[src/rtl/pwm_sched.sv]
// rtl/pwm_sched.sv - shared period counter, shadow/active channel config and run/stop sequencing
module pwm_sched #(
    parameter int          NUM_CH     = 4,
    parameter logic [15:0] DEF_PERIOD = 16'd100
) (
    input  logic                   clk,
    input  logic                   rst,
    input  logic                   run_req,
    input  logic                   wr_en,
    input  logic [2:0]             wr_ch,
    input  logic [1:0]             wr_sel,
    input  logic [15:0]            wr_data,
    input  logic                   commit,
    output logic                   commit_pending,
    output logic                   commit_done,
    output logic                   running,
    output logic [15:0]            period_count,
    output logic [15:0]            period_out,
    output logic [16*NUM_CH-1:0]   phase_out,
    output logic [16*NUM_CH-1:0]   duty_out,
    output logic [3*NUM_CH-1:0]    trig_out,
    output logic [NUM_CH-1:0]      enable_out,
    output logic [NUM_CH-1:0]      invert_out,
    output logic [NUM_CH-1:0]      initial_out
);

    typedef enum logic [1:0] {IDLE = 2'd0, RUN = 2'd1, STOP_WAIT = 2'd2} state_t;

    typedef struct packed {
        logic [15:0] phase;
        logic [15:0] duty;
        logic [2:0]  trig;
        logic        en;
        logic        inv;
        logic        init;
    } cfg_t;

    state_t            state_q, state_d;
    logic [15:0]       count_q, count_d;
    logic [15:0]       per_sh_q, per_sh_d;
    logic [15:0]       per_act_q, per_act_d;
    logic              pending_q, pending_d;
    logic              done_q, done_d;
    logic              running_q, running_d;
    logic [NUM_CH-1:0] enable_q, enable_d;
    cfg_t              sh_q  [NUM_CH];
    cfg_t              sh_d  [NUM_CH];
    cfg_t              act_q [NUM_CH];
    cfg_t              act_d [NUM_CH];

    logic [15:0]       eff;
    logic              boundary;
    logic              apply;

    assign eff      = (per_act_q == 16'd0) ? 16'd1 : per_act_q;
    assign boundary = (state_q != IDLE) && (count_q == eff - 16'd1);

    always_comb begin
        sh_d     = sh_q;
        per_sh_d = per_sh_q;
        if (wr_en) begin
            if (wr_sel == 2'd2) begin
                per_sh_d = wr_data;
            end else begin
                for (int i = 0; i < NUM_CH; i++) begin
                    if (wr_ch == 3'(i)) begin
                        case (wr_sel)
                            2'd0: sh_d[i].phase = wr_data;
                            2'd1: sh_d[i].duty  = wr_data;
                            default: begin
                                sh_d[i].trig = wr_data[2:0];
                                sh_d[i].en   = wr_data[3];
                                sh_d[i].inv  = wr_data[4];
                                sh_d[i].init = wr_data[5];
                            end
                        endcase
                    end
                end
            end
        end
    end

    always_comb begin
        state_d = state_q;
        count_d = count_q;
        case (state_q)
            RUN: begin
                count_d = boundary ? 16'd0 : count_q + 16'd1;
                state_d = run_req ? RUN : STOP_WAIT;
            end
            STOP_WAIT: begin
                count_d = boundary ? 16'd0 : count_q + 16'd1;
                if (run_req)       state_d = RUN;
                else if (boundary) state_d = IDLE;
            end
            default: begin
                count_d = 16'd0;
                state_d = run_req ? RUN : IDLE;
            end
        endcase
        running_d = (state_d != IDLE);
    end

    // Shadow next-state is copied so a write landing on the transfer clock is included.
    always_comb begin
        apply     = 1'b0;
        pending_d = pending_q;
        if (state_q == IDLE) begin
            apply     = commit | pending_q;
            pending_d = 1'b0;
        end else if (pending_q && boundary) begin
            apply     = 1'b1;
            pending_d = commit;
        end else begin
            pending_d = pending_q | commit;
        end
        act_d     = act_q;
        per_act_d = per_act_q;
        if (apply) begin
            act_d     = sh_d;
            per_act_d = per_sh_d;
        end
        done_d = apply;
        for (int i = 0; i < NUM_CH; i++) begin
            enable_d[i] = act_d[i].en & running_d;
        end
    end

    always_ff @(posedge clk or posedge rst) begin
        if (rst) begin
            state_q   <= IDLE;
            count_q   <= 16'd0;
            per_sh_q  <= DEF_PERIOD;
            per_act_q <= DEF_PERIOD;
            pending_q <= 1'b0;
            done_q    <= 1'b0;
            running_q <= 1'b0;
            enable_q  <= '0;
            for (int i = 0; i < NUM_CH; i++) begin
                sh_q[i]  <= '0;
                act_q[i] <= '0;
            end
        end else begin
            state_q   <= state_d;
            count_q   <= count_d;
            per_sh_q  <= per_sh_d;
            per_act_q <= per_act_d;
            pending_q <= pending_d;
            done_q    <= done_d;
            running_q <= running_d;
            enable_q  <= enable_d;
            sh_q      <= sh_d;
            act_q     <= act_d;
        end
    end

    assign commit_pending = pending_q;
    assign commit_done    = done_q;
    assign running        = running_q;
    assign period_count   = count_q;
    assign period_out     = per_act_q;
    assign enable_out     = enable_q;

    for (genvar g = 0; g < NUM_CH; g++) begin : g_out
        assign phase_out[16*g +: 16] = act_q[g].phase;
        assign duty_out[16*g +: 16]  = act_q[g].duty;
        assign trig_out[3*g +: 3]    = act_q[g].trig;
        assign invert_out[g]         = act_q[g].inv;
        assign initial_out[g]        = act_q[g].init;
    end

endmodule
[config.mk]
export PLATFORM = asap7
export DESIGN_NAME = pwm_sched
export DESIGN_NICKNAME = d
export VERILOG_FILES = /design/src/rtl/pwm_sched.sv
export SDC_FILE = /design/constraint.sdc
export NUM_CORES = 1
export LEC_CHECK = 0
export ABC_CLOCK_PERIOD_IN_PS = 1280
export BUFFER_PORTS_ARGS = -buffer_cell BUFx2_ASAP7_75t_R
export CORE_MARGIN = 1
export CORE_UTILIZATION = 47
export CORNER = BC
export CTS_CLUSTER_SIZE = 16
export DETAILED_ROUTE_END_ITERATION = 16
export PLACE_DENSITY = 0.68
export SYNTH_ARGS = -nofsm -noshare
export SYNTH_HDL_FRONTEND = slang
export SYNTH_SLANG_ARGS = --single-unit
[constraint.sdc]
# times in ps, capacitances in fF
create_clock -name clk -period 1280 [get_ports clk]
set_input_delay 256 -clock clk [delete_from_list [all_inputs] [get_ports clk]]
set_output_delay 256 -clock clk [all_outputs]
set_load 5 [all_outputs]
==> results of run 1 <==
## worst register-to-register path, stage by stage, from the launching register on
cell and delay [ps]:
DFFASRHQNx1 61, AND4x1 39, NAND3x1 42, AND3x1 30, XNOR2x2 25, AND5x1 20, NAND2x2 52, BUFx6f 56
AO211x2 128, OA21x2 16
## cell families after synthesis
logic type	count (synthesis)	synth area share (%)
simple gates	291	9.77
other cells	1	0.0161
xor+xnor	24	1.41
compound gates	531	27.4
buf+inv	479	11.1
flops	361	50.3
## synthesized netlist by cell type (2+ instances only)
library cell	number	area, sq um
DFFASRHQNx1	361	137
BUFx2	258	18.8
OA21x2	239	24.4
INVx1	200	8.75
AO211x2	164	38.3
AO21x1	110	9.62
NOR2x1	107	9.36
NAND2x1	91	7.96
AND3x1	25	2.19
XNOR2x2	16	2.57
OR3x1	14	1.22
AND2x2	13	1.14
OR2x2	13	1.14
AND4x1	12	1.22
BUFx6f	12	1.75
XOR2x2	8	1.28
BUFx3	6	0.525
AOI21x1	5	0.583
AND5x1	4	0.467
OA211x2	4	0.467
OAI21x1	4	0.467
AOI22x1	3	0.437
NAND3x1	3	0.481
OR5x1	3	0.350
AND5x2	2	0.583
OR4x1	2	0.204
## layer usage
layer	GRT usage, %	part of all wire, %
M7	0	0
M2	25.0	39
M6	0	0
M4	2.21	10
M5	1.89	2.8
M3	20.4	48
## sequential cells by signal, summed over array words and instances (netlist names), 2 cells and up
signal	flops
act_q	4
duty_out	64
enable_out	4
initial_out	4
invert_out	4
per_sh_q	16
period_count	16
period_out	16
phase_out	64
sh_q	152
state_q	2
trig_out	12
## layout make-up
class | instances | share of cell area [%]
tie | 361 | 5.32
multi-input combinational | 846 | 35.4
inverter | 201 | 2.99
sequential | 361 | 46.1
clock buffer | 27 | 2.77
timing repair buffer | 223 | 5.71
tap | 176 | 1.73
clock inverter | 1 | 0.0344
## through the flow
step           area (sq um)  std cells  total power (W)  setup WS, ps  hold slack (ps)
2_1_floorplan           288       2047         0.000970          87.6             37.2
3_3_place_gp            288       2167         0.000994           774             40.8
3_5_place_dp            288       2167         0.000998           772             40.8
4_1_cts                 297       2195          0.00133           797             41.0
5_1_grt                 297       2196          0.00136           779             42.3
6_report                297       2196          0.00132           793             41.0
## power by group
group          internal [W]  switching (W)  total, W
registers          0.000515      0.0000424  0.000558
clock network      0.000183       0.000150  0.000333
logic              0.000186       0.000247  0.000434
total              0.000885       0.000440   0.00132
## worst max-delay path by stage
stage / from / endpoint / slack (ps) / depth (start not counted)
final: period_out[7]$_DFFE_PP0P_ / phase_out[6]$_DFFE_PP0P_ / 793 / 9
after global routing: period_out[7]$_DFFE_PP0P_ / duty_out[42]$_DFFE_PP0P_ / 779 / 10
after CTS: period_out[7]$_DFFE_PP0P_ / duty_out[12]$_DFFE_PP0P_ / 797 / 10
after detailed placement: commit / phase_out[0]$_DFFE_PP0P_ / 772 / 6
after global placement: commit / phase_out[0]$_DFFE_PP0P_ / 774 / 6
after floorplan: rst / per_sh_q[2]$_DFF_PP1_ / 88 / 1
==> flow_summary_export.csv, run 1 <==
group,metric,value,unit
drt,wirelength,5820,microns
floorplan,die_y,26.1,microns
power_and_ir_drop,power_density,4460,nW/um^2
power_and_ir_drop,leakagePower,140,nW
cts,cts.clk_slew.worst_paths,11,ps
critical_path,crit_buf_inv,1,
yosys,yosysSeqAreaShare,50.3,%
cts,cts_resized,0,
cts,cts_made_buffers,26,
sta,hold_viol,0,
drt,ant_nets,0,
worst_hold_path,hold_class,"flip-flop to flip-flop",
critical_path,path_cells,"AND4x1 -> NAND3x1 -> AND3x1 -> XNOR2x2 -> AND5x1 -> NAND2x2 -> BUFx6f -> AO211x2 -> OA21x2",
sta,fin_crit,487,ps
critical_path,r2r_slack,793,ps
floorplan,core-area,571,sq um
cts,htree_levels,1,
sta,period_share,38.0,%
cts,cts_tree,"done",
drt,drc,0,
sta,tns,0,ps
final_layout,multi_input_area,105,sq um
critical_path,arrival,540,ps
yosys,synth_cells,1687,
drt,wl_m2,2260,microns
drt,via_per_inst,7.46,
yosys,synth_area_per_cell,0.161,sq um
final_layout,mostFrequentLayoutCells,"DFFASRHQNx1 (361), TIEHIx1 (361), OA21x2 (239)",
drt,drt_first_pass_iters,4,
cts,cts_setup_buffers,0,
sta,worstMarginPinSlew,384,ps
cts,ctsHoldBuffers,0,
placed_design,place.gp.congestion,0.545,
placed_design,port_buffers,212,
yosys,synthArstFlopShare,100,%
critical_path,r2r-end,"phase_out[6]$_DFFE_PP0P_",
final_layout,final_nets,2046,
global_routing,grt_pass1_wl,8720,microns
critical_path,slowest_stage,"DFFASRHQNx1",
cts,clk_latency,73,ps
drt,drtIter0Drc,379,
sta,rsz0062_at_grt,"false",
critical_path,r2r-start,"period_out[7]$_DFFE_PP0P_",
critical_path,worstPathRequired,1333,ps
critical_path,end_kind,"flip-flop",
worst_hold_path,min_delay_worst_endpoint,"initial_out[3]$_DFFE_PP0P_",
power_and_ir_drop,ir_worst_vdd,1.35,mV
worst_hold_path,hold_start,"initial_out[3]$_DFFE_PP0P_",
worst_hold_path,min_delay_path_depth,1,
yosys,ys_ff_latch,361,
sta,finClkSkew,8.04,ps
drt,m4_wirelength,579,microns
floorplan,dieArea,679,sq um
critical_path,ff2ff_path_depth,9,
placed_design,hpwl,3660,microns
global_routing,grtUsageTotal,10.1,%
final_layout,register_area,137,sq um
final_layout,final_util,52.0,%
sta,slew_violations,63,
cts,cts_buffer_depth,3,
critical_path,critPathLaunchType,"flip-flop",
sta,finalSetupViolations,0,
floorplan,fp-row-count,88,
cts,cts_root_buf,"BUFx8",
critical_path,path_max_fanout,84,
floorplan,ioPinCount,213,
critical_path,critPathKind,"flip-flop to flip-flop",
yosys,post_synth_instance_area,272,sq um
floorplan,die_x,26.1,microns
critical_path,crit_family,"simple AND/OR/NAND/NOR gates",
run_status,violations,"max-slew violations",
final_layout,area_growth,9.12,%
run_status,status,"finished, violations left",
yosys,yosysWarnings,1,
yosys,synth.distinct_cells,34,
sta,slew_headroom,-20.0,%
final_layout,drive_gt1_share,35.5,%
final_layout,fill_cells,2764,
final_layout,n_antenna_cell,0,
global_routing,grt_pass1_vias,14900,
drt,wl_m3,2820,microns
global_routing,grt_overflow_total,0,
job,cap_violations,0,
global_routing,grt_max_degree,120,
sta,fmax,2.05,GHz
cts,clock_sinks,361,
critical_path,slowest_delay,61,ps
drt,wire_per_inst,2.65,microns
yosys,ys.flop_type,"DFFASRHQNx1",
drt,num_vias,16400,
floorplan,initial_core_util,47.7,%
Power figures use the tool's default switching activity.
==> run 2: changes to the inputs <==
ABC_CLOCK_PERIOD_IN_PS = 410   (was 1280)
PLACE_DENSITY = 0.7   (was 0.68)
clock period = 410 ps   (was 1280 ps; I/O delays follow)
==> flow_summary_export.csv, run 2 (same netlist as run 1, synthesis figures left out) <==
group,metric,value,unit
run_status,status,"finished, final reports clean",
critical_path,r2r-end,"duty_out[10]$_DFFE_PP0P_",
drt,via_per_inst,7.46,
drt,wire_per_inst,2.59,microns
floorplan,die_y,26.1,microns
drt,drt_first_pass_iters,4,
cts,htree_levels,1,
drt,m4_wirelength,643,microns
final_layout,mostFrequentLayoutCells,"DFFASRHQNx1 (361), TIEHIx1 (361), OA21x2 (239)",
sta,hold_viol,0,
placed_design,place.gp.congestion,0.570,
critical_path,worstPathRequired,466,ps
drt,wl_m3,2800,microns
floorplan,die_x,26.1,microns
sta,period_share,95.4,%
final_layout,n_antenna_cell,0,
cts,cts_root_buf,"BUFx8",
placed_design,place_inst,2211,
critical_path,ff2ff_path_depth,10,
drt,drc,0,
cts,clk_latency,75,ps
critical_path,endpoint,"duty_out[10]$_DFFE_PP0P_",
final_layout,final_nets,2090,
final_layout,drive_gt1_share,36.9,%
global_routing,grt_max_degree,96,
power_and_ir_drop,power_density,13800,nW/um^2
power_and_ir_drop,ir_worst_vdd,4.05,mV
final_layout,area_growth,10.8,%
job,cap_violations,0,
floorplan,ioPinCount,213,
global_routing,grtUsageTotal,10.1,%
critical_path,r2r-start,"period_out[1]$_DFFE_PP0P_",
sta,rsz0062_at_grt,"false",
final_layout,largest_reg_flops,152,
critical_path,critPathKind,"flip-flop to flip-flop",
sta,fin_crit,391,ps
placed_design,dp_worst_setup_slack,33.4,ps
sta,fmax,2.56,GHz
sta,finClkSkew,7.64,ps
cts,clock_sinks,361,
power_and_ir_drop,leakagePower,145,nW
critical_path,path_max_fanout,31,
placed_design,port_buffers,212,
cts,cts_tree,"done",
drt,ant_nets,0,
critical_path,arrival,447,ps
cts,cts_resized,0,
global_routing,grt_pass1_wl,8640,microns
cts,cts_setup_buffers,0,
sta,slew_headroom,6.92,%
sta,worstMarginPinSlew,298,ps
floorplan,initial_core_util,47.7,%
sta,finalSetupViolations,0,
floorplan,dieArea,679,sq um
final_layout,fin_cells,2240,
worst_hold_path,hold_class,"input pin to flip-flop",
floorplan,core-area,571,sq um
cts,cts_made_buffers,26,
final_layout,fill_cells,2734,
cts,cts_buffer_depth,3,
sta,setup_ws,18.8,ps
critical_path,crit_start,"period_out[1]$_DFFE_PP0P_",
critical_path,critPathLaunchType,"flip-flop",
critical_path,end_kind,"flip-flop",
cts,ctsHoldBuffers,0,
cts,cts.clk_slew.worst_paths,12,ps
placed_design,hpwl,3960,microns
sta,slew_violations,0,
drt,num_vias,16700,
sta,tns,0,ps
global_routing,grt_overflow_total,0,
floorplan,fp-row-count,88,
final_layout,top_register,"sh_q",
drt,drtIter0Drc,420,
drt,wirelength,5810,microns
global_routing,grt_pass1_vias,14800,
drt,wl_m2,2180,microns
critical_path,r2r_slack,19,ps
==> run 2: power breakdown <==
group	internal (W)	switching, W	leakage (nW)
registers	0.00161	0.000122	44.5
logic	0.000594	0.000788	92.1
clock network	0.000557	0.000476	8.24
==> run 2: worst min-delay path by stage <==
stage / to / cells past startpoint / startpoint / slack, ps
2_1_floorplan: initial_out[3]$_DFFE_PP0P_ / 1 / initial_out[3]$_DFFE_PP0P_ / 37
3_5_place_dp: initial_out[3]$_DFFE_PP0P_ / 1 / initial_out[3]$_DFFE_PP0P_ / 40
6_report: state_q[0]$_DFF_PP0_ / 1 / run_req / 11
4_1_cts: state_q[0]$_DFF_PP0_ / 1 / run_req / 7
5_1_grt: state_q[0]$_DFF_PP0_ / 1 / run_req / 5
3_3_place_gp: initial_out[3]$_DFFE_PP0P_ / 1 / initial_out[3]$_DFFE_PP0P_ / 40
==> run 2: layout make-up <==
type | instances | area (sq um) | area share (%)
timing repair buffer | 267 | 21.3 | 7.06
clock inverter | 2 | 0.481 | 0.160
multi-input combinational | 846 | 105 | 34.8
inverter | 201 | 8.94 | 2.97
sequential | 361 | 137 | 45.4
clock buffer | 26 | 7.90 | 2.62
tie | 361 | 15.8 | 5.24
tap | 176 | 5.13 | 1.70
==> run 2: stage by stage <==
step | power, W | hold slack [ps] | utilization, % | area, sq um
after detailed placement | 0.00313 | 40.1 | 51.3 | 293
after global placement | 0.00312 | 40.4 | 51.3 | 293
after CTS | 0.00416 | 7.39 | 52.8 | 301
after global routing | 0.00426 | 5.10 | 52.8 | 301
final | 0.00415 | 10.5 | 52.8 | 301
after floorplan | 0.00299 | 37.2 | - | 288
==> run 2: critical path, cell delays in order (launching register included) <==
cell and delay (ps):
DFFASRHQNx1 53, AND4x1 52, AND5x2 35, OA22x2 18, AND5x1 29, AND5x2 33
AO21x1 33, NAND2x2 19, INVx4 28, BUFx3 34, OA21x2 23
==> run 2: per-layer routing <==
layer / share of wire [%] / GRT usage [%] / up-vias
M4: 11 / 2.36 / 156
M6: 0 / 0 / 0
M7: 0 / 0 / -
M5: 3.2 / 2.00 / 0
M2: 38 / 25.1 / 9546
M3: 48 / 20.1 / 1224
M1: - / - / 5776
==> run 3: changes to the inputs <==
ABC_AREA = 0   (was default)
CELL_PAD_IN_SITES_DETAIL_PLACEMENT = 1   (was default)
CELL_PAD_IN_SITES_GLOBAL_PLACEMENT = 2   (was default)
CORE_UTILIZATION = 38   (was 47)
PLACE_DENSITY = default   (was 0.7)
PLACE_DENSITY_LB_ADDON = 0.1   (was default)
==> flow_summary_export.csv, run 3 (same netlist as run 1, synthesis figures left out) <==
group,metric,value,unit
cts,cts_tree,"done",
final_layout,fin_cells,2302,
cts,ctsHoldBuffers,0,
drt,drc,0,
sta,fin_crit,399,ps
power_and_ir_drop,power_frac_clock,25.2,%
placed_design,place.gp.congestion,0.566,
drt,drt_first_pass_iters,4,
sta,hold_viol,0,
critical_path,arrival,454,ps
sta,finalSetupViolations,0,
worst_hold_path,hold_class,"input pin to flip-flop",
sta,finClkSkew,10.3,ps
final_layout,mostFrequentLayoutCells,"DFFASRHQNx1 (361), TIEHIx1 (361), OA21x2 (239)",
sta,slew_headroom,34.4,%
power_and_ir_drop,leakagePower,145,nW
floorplan,core-area,707,sq um
cts,htree_levels,1,
power_and_ir_drop,combPwrFrac,33.2,%
drt,via_per_inst,7.14,
final_layout,largest_reg_flops,152,
sta,worstMarginPinSlew,210,ps
final_layout,n_antenna_cell,0,
power_and_ir_drop,switching_power,0.00139,W
final_layout,top_register,"sh_q",
drt,drtIter0Drc,380,
drt,wl_m2,2860,microns
final_layout,fin_area,303,sq um
cts,cts_made_buffers,26,
placed_design,hpwl,4260,microns
power_and_ir_drop,power_density,13700,nW/um^2
global_routing,grt_overflow_total,0,
placed_design,place_inst,2274,
placed_design,port_buffers,212,
critical_path,worstPathRequired,464,ps
cts,cts_setup_buffers,0,
critical_path,end_kind,"flip-flop",
sta,slew_violations,0,
drt,num_vias,16400,
floorplan,dieArea,827,sq um
global_routing,grt_pass1_wl,9370,microns
final_layout,area_growth,11.4,%
critical_path,path_max_fanout,34,
sta,rsz0062_at_grt,"false",
critical_path,r2r-end,"duty_out[41]$_DFFE_PP0P_",
drt,m4_wirelength,430,microns
cts,cts_resized,0,
power_and_ir_drop,pwr-share-seq,41.6,%
drt,wl_m3,2930,microns
drt,wire_per_inst,2.77,microns
floorplan,fp-row-count,98,
sta,period_share,97.4,%
critical_path,critPathKind,"flip-flop to flip-flop",
floorplan,initial_core_util,38.5,%
critical_path,r2r_slack,11,ps
drt,ant_nets,0,
floorplan,ioPinCount,213,
final_layout,drive_gt1_share,36.6,%
cts,cts_buffer_depth,3,
critical_path,crit_start,"period_out[14]$_DFFE_PP0P_",
global_routing,grt_pass1_vias,14700,
job,cap_violations,0,
drt,wirelength,6380,microns
cts,clock_sinks,361,
sta,fmax,2.50,GHz
floorplan,die_x,28.8,microns
power_and_ir_drop,ir_worst_vdd,5.33,mV
cts,clk_latency,75,ps
cts,cts.clk_slew.worst_paths,11,ps
critical_path,endpoint,"duty_out[41]$_DFFE_PP0P_",
sta,hold_ws,10.1,ps
global_routing,grt_max_degree,76,
floorplan,die_y,28.8,microns
sta,tns,0,ps
power_and_ir_drop,cell_internal_pwr,0.00277,W
cts,cts_root_buf,"BUFx8",
critical_path,ff2ff_path_depth,10,
critical_path,r2r-start,"period_out[14]$_DFFE_PP0P_",
run_status,status,"finished, final reports clean",
final_layout,final_nets,2082,
global_routing,grtUsageTotal,9.05,%
power_and_ir_drop,switching_share,33.4,%
drt,maxUsedRoutingLayer,"M5",
critical_path,critPathLaunchType,"flip-flop",
placed_design,place_area,295,sq um
## run 3: cell type report
class                      count  area, sq um
fill                        4107          404
tie                          361         15.8
clock buffer                  27         8.22
inverter                     201         8.94
timing repair buffer         259         21.1
multi-input combinational    846          105
tap                          246         7.17
clock inverter                 1        0.102
sequential                   361          137
## run 3: how the worst min path moves through the flow
stage	slack, ps	to	from	cells past startpoint
finish	10	state_q[0]$_DFF_PP0_	run_req	1
global route	5	state_q[0]$_DFF_PP0_	run_req	1
CTS	5	state_q[0]$_DFF_PP0_	run_req	1
detailed placement	42	initial_out[3]$_DFFE_PP0P_	initial_out[3]$_DFFE_PP0P_	1
global placement	42	initial_out[3]$_DFFE_PP0P_	initial_out[3]$_DFFE_PP0P_	1
floorplan	37	initial_out[3]$_DFFE_PP0P_	initial_out[3]$_DFFE_PP0P_	1
## run 3: critical path, stage by stage, from the launching register on
cell and delay (ps):
DFFASRHQNx1 56, AND4x1 33, NAND3x1 35, AO211x2 32, AND5x1 29, AND5x2 33
AO21x1 33, NAND2x2 18, INVx4 28, BUFx6f 28, OA21x2 22
## run 3: power by group through the flow
stage / combinational, W / clock [W] / sequential [W]
final: 0.00138 / 0.00105 / 0.00173
after global routing: 0.00144 / 0.00111 / 0.00174
after detailed placement: 0.00139 / 0 / 0.00175
after floorplan: 0.00123 / 0 / 0.00176
after global placement: 0.00138 / 0 / 0.00175
after CTS: 0.00139 / 0.00107 / 0.00173
## run 3: routing by layer
metal  GRT usage, %  up-vias
M1                -     5760
M6                0        0
M7                0        -
M5             1.62        0
M4             1.88      146
M3             17.2      723
M2             23.8     9813
## run 3: per-stage QoR
stage / power, W / setup slack (ps) / util, %
4_1_cts: 0.00419 / 22.3 / 42.9
2_1_floorplan: 0.00299 / 10.2 / -
3_5_place_dp: 0.00314 / 28.5 / 41.7
3_3_place_gp: 0.00313 / 33.1 / 41.7
5_1_grt: 0.00429 / 2.33 / 42.9
6_report: 0.00416 / 10.7 / 42.9
